### src/rtl/trig_pkg.sv
// Shared types and constants for the sine/cosine angle sequencer.
// Sequencer FSM states, angle constants and LUT operation encodings.
package trig_pkg;

    typedef enum logic [2:0] {
        IDLE,
        NORM,
        FETCH_SIN,
        FETCH_COS,
        DONE
    } trig_seq_state_t;

    localparam int ANGLE_FULL    = 360;
    localparam int ANGLE_HALF    = 180;
    localparam int ANGLE_QUARTER = 90;

    localparam logic LUT_OP_SIN = 1'b0;
    localparam logic LUT_OP_COS = 1'b1;

endpackage

### src/rtl/trig_angle_norm.sv
// Iterative angle normalizer: folds a signed angle into [0,360] one +/-360 step per cycle.
// Flags an error when MAX_NORM_ITERS corrections still leave the angle out of range.
module trig_angle_norm
    import trig_pkg::*;
#(
    parameter int MAX_NORM_ITERS = 16,
    parameter int DATA_W         = 32
) (
    input  logic              clk,
    input  logic              rst,
    input  logic              start,
    input  logic [DATA_W-1:0] angle_in,
    output logic              busy,
    output logic              done,
    output logic              err,
    output logic [DATA_W-1:0] angle
);

    localparam int CNT_W = $clog2(MAX_NORM_ITERS + 1);
    localparam logic signed [DATA_W-1:0] FULL = DATA_W'(ANGLE_FULL);

    logic signed [DATA_W-1:0] a_q;
    logic signed [DATA_W-1:0] a_step;
    logic [CNT_W-1:0]         cnt_q;
    logic                     in_range;
    logic                     step_in_range;
    logic                     last_step;

    // NOTE: every combinational output gets a default at the top of the block,
    // so no path through it can leave a value unassigned and infer a latch.
    always_comb begin
        in_range      = !a_q[DATA_W-1] && (a_q <= FULL);
        a_step        = a_q[DATA_W-1] ? (a_q + FULL) : (a_q - FULL);
        step_in_range = !a_step[DATA_W-1] && (a_step <= FULL);
        last_step     = (cnt_q == CNT_W'(MAX_NORM_ITERS - 1));
        // The final permitted correction is judged on its own result, so the
        // error is reported on the same cycle as the MAX_NORM_ITERS-th step.
        err           = busy && !in_range && last_step && !step_in_range;
        done          = busy && (in_range || err);
    end

    assign angle = a_q;

    // NOTE: sequential state uses non-blocking assignments so every register
    // samples the pre-edge values regardless of statement order.
    always_ff @(posedge clk) begin
        if (rst) begin
            a_q   <= '0;
            cnt_q <= '0;
            busy  <= 1'b0;
        end else if (start) begin
            a_q   <= angle_in;
            cnt_q <= '0;
            busy  <= 1'b1;
        end else if (busy) begin
            if (done) begin
                busy <= 1'b0;
            end else begin
                a_q   <= a_step;
                cnt_q <= cnt_q + CNT_W'(1);
            end
        end
    end

endmodule

### src/rtl/trig_angle_sequencer.sv
// Angle sequencer around a combinational sine/cosine LUT: normalize, fetch sin then cos, return pair.
// Optional one-entry result cache enabled by defining TRIG_SEQ_CACHE_EN.
module trig_angle_sequencer
    import trig_pkg::*;
#(
    parameter int MAX_NORM_ITERS = 16,
    parameter int DATA_W         = 32
) (
    input  logic              clk,
    input  logic              rst,
    input  logic              req_valid,
    output logic              req_ready,
    input  logic [DATA_W-1:0] req_angle,
    output logic              out_valid,
    input  logic              out_ready,
    output logic [DATA_W-1:0] out_sin,
    output logic [DATA_W-1:0] out_cos,
    output logic [DATA_W-1:0] out_angle,
    output logic              out_err,
    output logic              lut_op_selector,
    output logic [DATA_W-1:0] lut_angle,
    input  logic [DATA_W-1:0] lut_value
);

    trig_seq_state_t   state_q;
    trig_seq_state_t   state_d;

    logic              norm_start;
    logic              norm_busy;
    logic              norm_done;
    logic              norm_err;
    logic [DATA_W-1:0] norm_angle;
    logic              norm_exit;

    logic              cache_hit;
    logic [DATA_W-1:0] hit_sin;
    logic [DATA_W-1:0] hit_cos;

    trig_angle_norm #(
        .MAX_NORM_ITERS (MAX_NORM_ITERS),
        .DATA_W         (DATA_W)
    ) u_norm (
        .clk      (clk),
        .rst      (rst),
        .start    (norm_start),
        .angle_in (req_angle),
        .busy     (norm_busy),
        .done     (norm_done),
        .err      (norm_err),
        .angle    (norm_angle)
    );

    assign norm_exit = (state_q == NORM) && norm_busy && norm_done;

    always_ff @(posedge clk) begin
        if (rst) begin
            state_q <= IDLE;
        end else begin
            state_q <= state_d;
        end
    end

    always_comb begin
        state_d         = state_q;
        req_ready       = 1'b0;
        out_valid       = 1'b0;
        norm_start      = 1'b0;
        lut_op_selector = LUT_OP_SIN;
        case (state_q)
            IDLE: begin
                req_ready = 1'b1;
                if (req_valid) begin
                    norm_start = 1'b1;
                    state_d    = NORM;
                end
            end
            NORM: begin
                if (norm_exit) begin
                    state_d = (norm_err || cache_hit) ? DONE : FETCH_SIN;
                end
            end
            FETCH_SIN: begin
                state_d = FETCH_COS;
            end
            FETCH_COS: begin
                lut_op_selector = LUT_OP_COS;
                state_d         = DONE;
            end
            DONE: begin
                out_valid = 1'b1;
                if (out_ready) begin
                    state_d = IDLE;
                end
            end
            default: begin
                state_d = IDLE;
            end
        endcase
    end

    // Result and LUT-address registers; none of them move while in DONE.
    always_ff @(posedge clk) begin
        if (rst) begin
            out_sin   <= '0;
            out_cos   <= '0;
            out_angle <= '0;
            out_err   <= 1'b0;
            lut_angle <= '0;
        end else begin
            case (state_q)
                NORM: begin
                    if (norm_exit) begin
                        out_angle <= norm_angle;
                        if (norm_err) begin
                            out_err <= 1'b1;
                            out_sin <= '0;
                            out_cos <= '0;
                        end else begin
                            out_err <= 1'b0;
                            if (cache_hit) begin
                                out_sin <= hit_sin;
                                out_cos <= hit_cos;
                            end else begin
                                lut_angle <= norm_angle;
                            end
                        end
                    end
                end
                FETCH_SIN: begin
                    out_sin <= lut_value;
                end
                FETCH_COS: begin
                    out_cos <= lut_value;
                end
                default: begin
                end
            endcase
        end
    end

`ifdef TRIG_SEQ_CACHE_EN
    logic              cache_valid;
    logic [DATA_W-1:0] cache_angle;
    logic [DATA_W-1:0] cache_sin;
    logic [DATA_W-1:0] cache_cos;

    // NOTE: only the valid bit is reset; the payload is never read while
    // cache_valid is low, so clearing it would add reset fan-out for nothing.
    always_ff @(posedge clk) begin
        if (rst) begin
            cache_valid <= 1'b0;
        end else if (norm_exit && norm_err) begin
            cache_valid <= 1'b0;
        end else if (state_q == FETCH_COS) begin
            cache_valid <= 1'b1;
            cache_angle <= lut_angle;
            cache_sin   <= out_sin;
            cache_cos   <= lut_value;
        end
    end

    assign cache_hit = cache_valid && (cache_angle == norm_angle);
    assign hit_sin   = cache_sin;
    assign hit_cos   = cache_cos;
`else
    assign cache_hit = 1'b0;
    assign hit_sin   = '0;
    assign hit_cos   = '0;
`endif

endmodule

### config.mk
export PLATFORM = asap7
export DESIGN_NAME = trig_angle_sequencer
export DESIGN_NICKNAME = d
export VERILOG_FILES = /design/src/rtl/trig_pkg.sv /design/src/rtl/trig_angle_norm.sv /design/src/rtl/trig_angle_sequencer.sv
export SDC_FILE = /design/constraint.sdc
export NUM_CORES = 1
export LEC_CHECK = 0
export ABC_CLOCK_PERIOD_IN_PS = 1170
export BUFFER_PORTS_ARGS = -buffer_cell BUFx2_ASAP7_75t_R
export CORE_AREA = 3 3 18.5 18.7
export CORNER = WC
export CTS_CLUSTER_DIAMETER = 15
export DETAILED_ROUTE_END_ITERATION = 10
export DIE_AREA = 0 0 21.5 21.7
export PLACE_DENSITY = 0.78
export SLEW_MARGIN = 20
export SYNTH_ARGS = -nofsm -noshare
export SYNTH_HDL_FRONTEND = slang
export SYNTH_HIERARCHICAL = 1
export SYNTH_MINIMUM_KEEP_SIZE = 0
export SYNTH_SLANG_ARGS = --single-unit
### constraint.sdc
# times in ps, capacitances in fF
create_clock -name clk -period 1170 [get_ports clk]
set_input_delay 58.5 -clock clk [delete_from_list [all_inputs] [get_ports clk]]
set_output_delay 58.5 -clock clk [all_outputs]
set_load 1 [all_outputs]
After elaboration in Yosys (flattened, before gate mapping) --
Cells that the tools add are included.
Cells by class: order comparisons 2, bitwise operators 2, muxes and demuxes 22, reduce and logical (&&, ||, !) cells 25, add/sub/neg operators 3, eq/ne operators 10
Operator list (number):
- $mux W32 | 6
- $pmux W32 S2 | 2
- $le A32 B10 Y1 const B | 2
- $add A32 B10 Y32 const B | 1
- $sub A32 B10 Y32 const B | 1
- $pmux W3 S5 | 1
- $mux W3 | 4
- $reduce_and A3 Y1 | 4
- $ne A2 B2 Y1 const B | 5
- $mux W1 | 9
- $logic_and A1 B1 Y1 | 8
- $eq A3 B2 Y1 const B | 2
- $reduce_and A2 Y1 | 3
- $reduce_bool A2 Y1 | 3
- $add A5 B1 Y5 const B | 1
- $eq A5 B4 Y1 const B | 1
- $logic_not A1 Y1 | 4
- $eq A3 B1 Y1 const B | 1
- $eq A3 B3 Y1 const B | 1
- $logic_not A3 Y1 | 1
- $not A1 Y1 | 2
- $reduce_or A2 Y1 | 1
- $logic_or A1 B1 Y1 | 1
Storage, ports and cells: flip-flop bits (word level) 170, output and inout port bits 132, input port bits 68

Longest topological paths before layout --
Gate-level depths: netlist of run 1.
depth after elaboration 11, depth in mapped cells 18, gate-level depth less buffers 13

Hierarchy --
The synthesis of run 1 kept the hierarchy.
Modules (own cells, without submodules):
- trig_angle_sequencer | times used 1, sequential area each 38.491 um^2, area an instance 84.593 um^2, cells an instance 659
- trig_angle_norm | times used 1, sequential area each 11.081 um^2, area an instance 49.747 um^2, cells an instance 413

Least setup slack after synthesis of run 1 --
Ideal clock, no wire load.
kind register to register, from register u_norm.a_q[6] (netlist: u_norm/angle[6]), to register out_angle[10], library setup time 8.2 ps, stages on the path, launching flop included 19, path slack 314.9 ps, buffers on the path 6, data required time 1161.8 ps, data arrival time 846.9 ps, cells stage by stage DFFHQNx1 -> BUFx6f -> OA211x2 -> BUFx6f -> AO21x1 -> OA33x2 -> BUFx6f -> XNOR2x1 -> OR5x1 -> OR5x1 -> OR4x1 -> AND3x1 -> NAND2x1 -> OR3x1 -> BUFx6f -> BUFx3 -> NAND2x1 -> OA211x2 -> BUFx3
Between the ends: longest elaborated chain between the ends 10, elaborated cells on any way between the ends 17, those cells by class add/sub: 2; order compare: 2; mux: 1; reduce/logical: 12
RTL lines:
- from (decl) | RTL line trig_angle_norm.sv:22 | logic signed [DATA_W-1:0] a_q;
- from (signal assigned) | RTL line trig_angle_norm.sv:52 | a_q <= angle_in;
- from (signal assigned) | RTL line trig_angle_norm.sv:59 | a_q <= a_step;
- $sub A32 B10 Y32 (tied with other cells) | RTL line trig_angle_norm.sv:33 | a_step = a_q[DATA_W-1] ? (a_q + FULL) : (a_q - FULL);
- $mux W32 / $logic_and A1 B1 Y1 (equally long branches) | RTL line trig_angle_norm.sv:33, trig_angle_norm.sv:32
- $le A32 B10 Y1 (tied with other cells) | RTL line trig_angle_norm.sv:34 | step_in_range = !a_step[DATA_W-1] && (a_step <= FULL);
- $logic_and A1 B1 Y1, on equally long branches | RTL line trig_angle_norm.sv:34, trig_angle_norm.sv:38
- $logic_not A1 Y1 / $logic_and A1 B1 Y1 (equally long branches) | RTL line trig_angle_norm.sv:38 | err = busy && !in_range && last_step && !step_in_range;
- $logic_and A1 B1 Y1 | RTL line trig_angle_norm.sv:38
- $logic_or A1 B1 Y1 * | RTL line trig_angle_norm.sv:39 | done = busy && (in_range || err);
- $logic_and A1 B1 Y1 * | RTL line trig_angle_norm.sv:39
- named net norm_done | RTL line trig_angle_sequencer.sv:30 | logic norm_done;
- $logic_and A1 B1 Y1 * | RTL line trig_angle_sequencer.sv:53 | assign norm_exit = (state_q == NORM) && norm_busy && norm_done;
- $reduce_and A2 Y1 (no source line) *
- to (signal assigned) | RTL line trig_angle_sequencer.sv:113 | out_angle <= norm_angle;
- to (decl) | RTL line trig_angle_sequencer.sv:18 | output logic [DATA_W-1:0] out_angle,
Mark *: on every way through the listed nets, which the timed path passes. The rest lies on a longest branch. A chain may end at the register's enable or synchronous reset.

Final worst setup path of run 1 --
from register u_norm.a_q[31] (netlist: u_norm/angle[31]), to register out_cos[14]
Between the ends: longest elaborated chain between the ends 11, elaborated cells on any way between the ends 20, those cells by class add/sub: 2; order compare: 2; eq/ne: 2; mux: 1; reduce/logical: 13
RTL lines:
- $sub A32 B10 Y32 (tied with other cells) | RTL line trig_angle_norm.sv:33
- $mux W32 / $logic_and A1 B1 Y1 (equally long branches) | RTL line trig_angle_norm.sv:33, trig_angle_norm.sv:32
- $le A32 B10 Y1 (tied with other cells) | RTL line trig_angle_norm.sv:34
- $logic_and A1 B1 Y1, on equally long branches | RTL line trig_angle_norm.sv:34, trig_angle_norm.sv:38
- $logic_not A1 Y1 / $logic_and A1 B1 Y1 (equally long branches) | RTL line trig_angle_norm.sv:38
- $logic_and A1 B1 Y1 * | RTL line trig_angle_norm.sv:38
- named net norm_err | RTL line trig_angle_sequencer.sv:31 | logic norm_err;
- $logic_or A1 B1 Y1 | RTL line trig_angle_norm.sv:39
- $logic_and A1 B1 Y1 | RTL line trig_angle_norm.sv:39
- $logic_and A1 B1 Y1 | RTL line trig_angle_sequencer.sv:53
- $ne A2 B2 Y1 (no source line)
- $reduce_and A3 Y1 (no source line) *
- to (signal assigned) | RTL line trig_angle_sequencer.sv:122 | out_cos <= hit_cos;
- to (signal assigned) | RTL line trig_angle_sequencer.sv:133 | out_cos <= lut_value;
- to (decl) | RTL line trig_angle_sequencer.sv:17 | output logic [DATA_W-1:0] out_cos,
Marks and branches as above.

==> out/metrics.cfg, run 1 <==
[run_status]
status=complete, no violations

[sta]
period_minus_slack_ps=1018
relSlewSlack_pct=23.5
rsz0062_at_grt=false
timing.fmax_ghz=0.983
worst_slew_pin_slew_ps=245
finalSetupViolations=0
skew_ps=12.8
finalSetupTns_ps=0
finalCritPeriodShare_pct=87.0
timing.hold.ws_ps=7.88
hold_viol_final=0
final-max-slew-violation-count=0

[synth]
async_flop_share_pct=0
synthCells=1072
synthTopCellsByArea=DFFHQNx1 37%, NAND2x1 7.0%, OAI22x1 6.9%
synth_common_cells=180 x INVx1, 170 x DFFHQNx1, 107 x NAND2x1
syn-num-nets=1140
synth_seq_cells=170
synth_area_um2=134
synth.most_common_cell=INVx1
synth_ff_type=DFFHQNx1
synth_cell_types=41
syn_avg_cell_area_um2=0.125
ys_warn_count=33
synth_area_leader_cell=DFFHQNx1
synth_top_cell_area_share_pct=36.9
seq_area_frac_synth_pct=36.9

[setup_path]
crit_required_ps=1277
arrival_ps=1125
worstSetupPathType=reg2reg
start_kind=flip-flop
cp_max_fo=23
worstSetupEndpointType=flip-flop

[power]
comb_power_share_pct=31.6
clock_power_share_pct=29.6
p_per_area_nw_per_um2=2730
intPower_w=0.000273
sw_frac_of_total_pct=35.7
sequentialPowerShare_pct=38.8
ir_worst_vdd_mv=1.15
leakagePower_nw=2150
power.total_w=0.000428
switchingPower_w=0.000153

[cts]
clk_pin_slew_ps=29
cts_tree=built
root_buffer=BUFx4
clk_path_buf_depth=2
ctsHtreeMaxLevel=4
cts_sinks=170
cts_made_buffers=17
clock_latency_ps=131

[drt]
wl_mm=3.47
drt_iter0_drc=327
ant_nets=0
wire_per_inst_um=2.48
drtPass1Iterations=4
drcViolationCount=0
num_vias=10253
post_drt_via_cell_ratio=7.33

[finish]
fin_util_pct=66.1
synthToLayoutAreaGrowth_pct=16.9
drive_gt1_share_pct=43.8
nets=1340
antenna_cells=0

[placed_design]
numPortBuffers=199
gp_congestion=0.585
dpl.hpwl_mm=2.58

[hold_path]
hold_class=in2reg

[grt]
grt_max_degree=66
overflow=0
grt_pass1_wl_mm=5.12
grt_usage_pct=8.55
first_global_vias=8970

[floorplanning]
die-area_um2=467
rows=57
start_util_pct=56.5
fp.dieW_um=21.5
num_io_pins=200
fp.dieH_um=21.7
core_area_um2=238

[job]
maxCapViolCount=0

[area by class of cell]
class                   instances  area (um^2)
fillers                      1186         80.6
multi-input cells             571         63.8
flip-flops and latches        170         49.6
repair buffers                330         24.2
inverters                     182         8.03
clock inverters                15         4.72
clock buffers                  17         3.37
well taps                     114         3.32
[state kept, by name, indices dropped and copies added, names as in the netlist]
signal / flops
u_norm/cnt_q: 5
state_q: 3
lut_angle: 32
out_sin: 32
out_cos: 32
out_err: 1
u_norm/busy: 1
u_norm/angle: 32
out_angle: 32
[logic make-up after synthesis]
family / synth area share (%)
buffers and inverters: 15.6
XOR/XNOR: 3.11
flip-flops: 36.9
AO/OA/AOI/OAI: 23.2
AND/OR/NAND/NOR: 21.2
[worst paths after layout]
check                                       from  depth (start not counted)         endpoint  slack (ps)
worst max-delay path            u_norm/angle[31]                         15      out_cos[14]         152
worst min-delay path                req_angle[5]                          4  u_norm/angle[5]           8
worst max register to register  u_norm/angle[31]                         15      out_cos[14]         152
worst min register to register        out_sin[0]                          1       out_sin[0]          78
[cell usage in the layout, fill, tap and decap left out, types with 2 or more instances in the layout]
cell type,n
AND2x2,48
AND2x4,2
AND3x1,47
AND4x1,18
AND5x1,6
AO211x2,7
AO21x1,21
AO221x1,6
AO222x2,12
AO22x1,5
AO31x2,2
AO32x1,8
AOI21x1,6
BUFx10,16
BUFx2,327
CKINVDCx10,2
CKINVDCx8,3
CKINVDCx9p33,4
DFFHQNx1,170
INVx1,179
INVx3,2
INVx6,3
NAND2x1,107
NAND3x1,3
NOR2x1,20
NOR3x1,5
OA211x2,76
OA21x2,12
OA22x2,3
OA33x2,2
OAI21x1,12
OAI22x1,64
OR2x2,7
OR3x1,19
OR4x1,17
OR5x1,7
XNOR2x2,25
[critical path, stage by stage, from the launching register on]
cell      delay [ps]
DFFHQNx1          81
BUFx2             82
INVx1             83
OA211x2           90
OR3x1             52
AO211x2           38
OR5x1             71
OR5x1             85
NOR3x1            34
AO21x1            50
INVx1             32
AND3x1            33
OA211x2          112
BUFx6f            71
OAI22x1           26
AND2x2            41
[repair_timing]
item | 4_1_cts | 5_1_grt
gates resized for setup | 0 | 0
endpoints found under the hold margin | 97 | 19
hold buffers | 99 | 19
setup buffers | 0 | 0
[through the flow]
stage	cells	setup slack (ps)	cell area [um^2]
final	1399	152	157
after global placement	1249	181	140
after global routing	1399	128	157
after floorplan	1072	315	134
after detailed placement	1249	170	140
after CTS	1380	166	156
[power groups by stage]
stage	Clock (W)	Sequential (W)	Combinational (W)
finish	0.000127	0.000166	0.000135
global placement	0	0.000171	0.000128
CTS	0.000128	0.000166	0.000133
floorplan	0	0.000161	0.000125
detailed placement	0	0.000171	0.000128
global route	0.000132	0.000167	0.000140
[metal layers]
metal | track usage (%) | vias to the layer above | routed length [um]
M7 | 0 | - | 0
M6 | 0 | 0 | 0
M5 | 2.71 | 0 | 167
M4 | 3.70 | 146 | 455
M3 | 16.1 | 785 | 1570
M2 | 19.2 | 5377 | 1270
M1 | - | 3945 | -
(Power assumes the default switching activity.)
==> run 2, diff against run 1 <==
==> constraint.sdc (replaced) <==
# times in ps, capacitances in fF
create_clock -name clk -period 1170 [get_ports clk]
set_input_delay 351 -clock clk [delete_from_list [all_inputs] [get_ports clk]]
set_output_delay 351 -clock clk [all_outputs]
set_load 1 [all_outputs]
==> out/metrics.cfg, run 2 (synthesized netlist as in run 1, its figures left out) <==
[grt]
grt_use_m4_pct=3.57  ; was 3.70%
m3_usage_pct=14.8  ; was 16.1%
gr-usage-m2_pct=18.5  ; was 19.2%
overflow=0  ; unchanged
grt_usage_pct=8.10  ; was 8.55%
grt_max_degree=66  ; unchanged
top_usage_layer=M2  ; unchanged
grt_pass1_wl_mm=4.83  ; was 5.12 mm
first_global_vias=8327  ; was 8970

[drt]
drcViolationCount=0  ; unchanged
num_vias=9688  ; was 10253
drt_iter0_drc=243  ; was 327
wl_mm=3.30  ; was 3.47 mm
m4_wirelength_um=427  ; was 455 um
post_drt_via_cell_ratio=7.56  ; was 7.33
ant_nets=0  ; unchanged
wire_per_inst_um=2.57  ; was 2.48 um
drtPass1Iterations=4  ; unchanged
wl_m3_mm=1.44  ; was 1.57 mm
wl_m2_mm=1.25  ; was 1.27 mm

[sta]
skew_ps=10.5  ; was 12.8 ps
finalSetupTns_ps=0  ; unchanged
rsz0062_at_grt=false  ; unchanged
relSlewSlack_pct=29.4  ; was 23.5%
period_minus_slack_ps=1012  ; was 1018 ps
finalCritPeriodShare_pct=86.5  ; was 87.0%
timing.fmax_ghz=0.988  ; was 0.983 GHz
finalSetupViolations=0  ; unchanged
worst_slew_pin_slew_ps=226  ; was 245 ps
hold_viol_final=0  ; unchanged
final-max-slew-violation-count=0  ; unchanged

[hold_path]
hold_class=reg2reg  ; was in2reg
min_from=out_sin[31]  ; was req_angle[5]
min_to=out_sin[31]  ; was u_norm/angle[5]
whs_path_depth=1  ; was 4

[cts]
cts_setup_buffers=0  ; unchanged
cts_hold_buf=0  ; was 99
cts_made_buffers=17  ; unchanged
cts_tree=built  ; unchanged
cts_sinks=170  ; unchanged
clock_latency_ps=128  ; was 131 ps
ctsHtreeMaxLevel=4  ; unchanged
clk_path_buf_depth=2  ; unchanged
cts_resized=0  ; unchanged
clk_pin_slew_ps=30  ; was 29 ps
root_buffer=BUFx4  ; unchanged

[floorplanning]
start_util_pct=56.5  ; unchanged
fp.dieH_um=21.7  ; unchanged
fp.dieW_um=21.5  ; unchanged
rows=57  ; unchanged
num_io_pins=200  ; unchanged
core_area_um2=238  ; unchanged
die-area_um2=467  ; unchanged

[finish]
fin_area_um2=149  ; was 157 um^2
finalNonFillerCells=1282  ; was 1399
mostFrequentLayoutCells=207 x BUFx2, 179 x INVx1, 170 x DFFHQNx1, 107 x NAND2x1, 76 x OA211x2  ; was 327 x BUFx2, 179 x INVx1, 170 x DFFHQNx1, 107 x NAND2x1, 76 x OA211x2
synthToLayoutAreaGrowth_pct=10.7  ; was 16.9%
nets=1223  ; was 1340
final_common_cell=BUFx2  ; unchanged
antenna_cells=0  ; unchanged
drive_gt1_share_pct=38.2  ; was 43.8%

[placed_design]
gp_congestion=0.594  ; was 0.585
place_inst=1248  ; was 1249
numPortBuffers=199  ; unchanged
place_area_um2=140  ; about the same
dpl.hpwl_mm=2.57  ; was 2.58 mm

[run_status]
status=complete, no violations  ; unchanged

[setup_path]
crit_required_ps=1266  ; was 1277 ps
crit_path_cell_trace=BUFx6f, AND4x1, AO32x1, AO32x1, XNOR2x2, OR5x1, OR5x1, NOR3x1, AO21x1, INVx1, AND3x1, AND3x1, OA22x2, BUFx3, OAI22x1  ; was BUFx2, INVx1, OA211x2, OR3x1, AO211x2, OR5x1, OR5x1, NOR3x1, AO21x1, INVx1, AND3x1, OA211x2, BUFx6f, OAI22x1, AND2x2
start_kind=flip-flop  ; unchanged
arrival_ps=1109  ; was 1125 ps
r2r_cells=15  ; unchanged
reg2reg_to=out_sin[26]  ; was out_cos[14]
crit_path_top_delay_cell=DFFHQNx1  ; was OA211x2
cp_slowest_stage_delay_ps=145  ; was 112 ps
worstSetupPathType=reg2reg  ; unchanged
ff2ff_setup_slack_ps=158  ; was 152 ps
cp_max_fo=22  ; was 23
r2r_start=u_norm/angle[31]  ; unchanged
worstSetupEndpointType=flip-flop  ; unchanged

[power]
leakagePower_nw=2050  ; was 2150 nW
p_per_area_nw_per_um2=2840  ; was 2730 nW/um^2
ir_worst_vdd_mv=1.09  ; was 1.15 mV

[job]
maxCapViolCount=0  ; unchanged

==> run 2: worst max-delay path by stage <==
stage | end | from | depth (start not counted) | slack (ps)
3_3_place_gp | out_cos[6] | u_norm/angle[31] | 15 | 193
2_1_floorplan | out_angle[10] | u_norm/angle[6] | 18 | 315
6_report | out_sin[26] | u_norm/angle[31] | 15 | 158
4_1_cts | out_sin[16] | u_norm/angle[31] | 15 | 171
3_5_place_dp | out_cos[18] | u_norm/angle[31] | 15 | 180
5_1_grt | out_sin[24] | u_norm/angle[31] | 15 | 136
==> run 2: cell type report <==
cell class              count  area (um^2)
clock buffers              17         3.37
clock inverters            15         4.64
fillers                  1245         89.0
inverters                 182         8.03
multi-input cells         571         63.8
flip-flops and latches    170         49.6
well taps                 114         3.32
repair buffers            213         15.9
==> run 2: routing by layer <==
layer,up-vias,share of wire [%]
M1,3710,-
M6,0,0
M3,714,44
M2,5119,38
M4,145,13
M7,-,0
M5,0,5.6
==> run 2: metrics by stage <==
stage | worst slack (ps) | util [%] | hold slack (ps) | total power, W
6_report | 158 | 62.6 | 77.5 | 0.000423
3_3_place_gp | 193 | 59.0 | 76.9 | 0.000298
4_1_cts | 171 | 62.4 | 77.6 | 0.000422
5_1_grt | 136 | 62.6 | 79.3 | 0.000433
3_5_place_dp | 180 | 59.0 | 77.7 | 0.000299
2_1_floorplan | 315 | - | 74.8 | 0.000286
==> run 2: power by group <==
| group | internal (W) | leakage [nW] | switching, W |
|---|---|---|---|
| registers | 0.000150 | 435 | 0.0000161 |
| clock network | 0.0000587 | 116 | 0.0000682 |
| logic | 0.0000607 | 1500 | 0.0000668 |
==> run 2: worst max-delay path, delay by kind of cell (launching register included) <==
| family | cells | cell delay [ps] |
|---|---|---|
| buffers and inverters | 3 | 190 |
| flip-flops | 1 | 145 |
| AND/OR/NAND/NOR | 6 | 291 |
| AO/OA/AOI/OAI | 5 | 285 |
| XOR/XNOR | 1 | 57 |
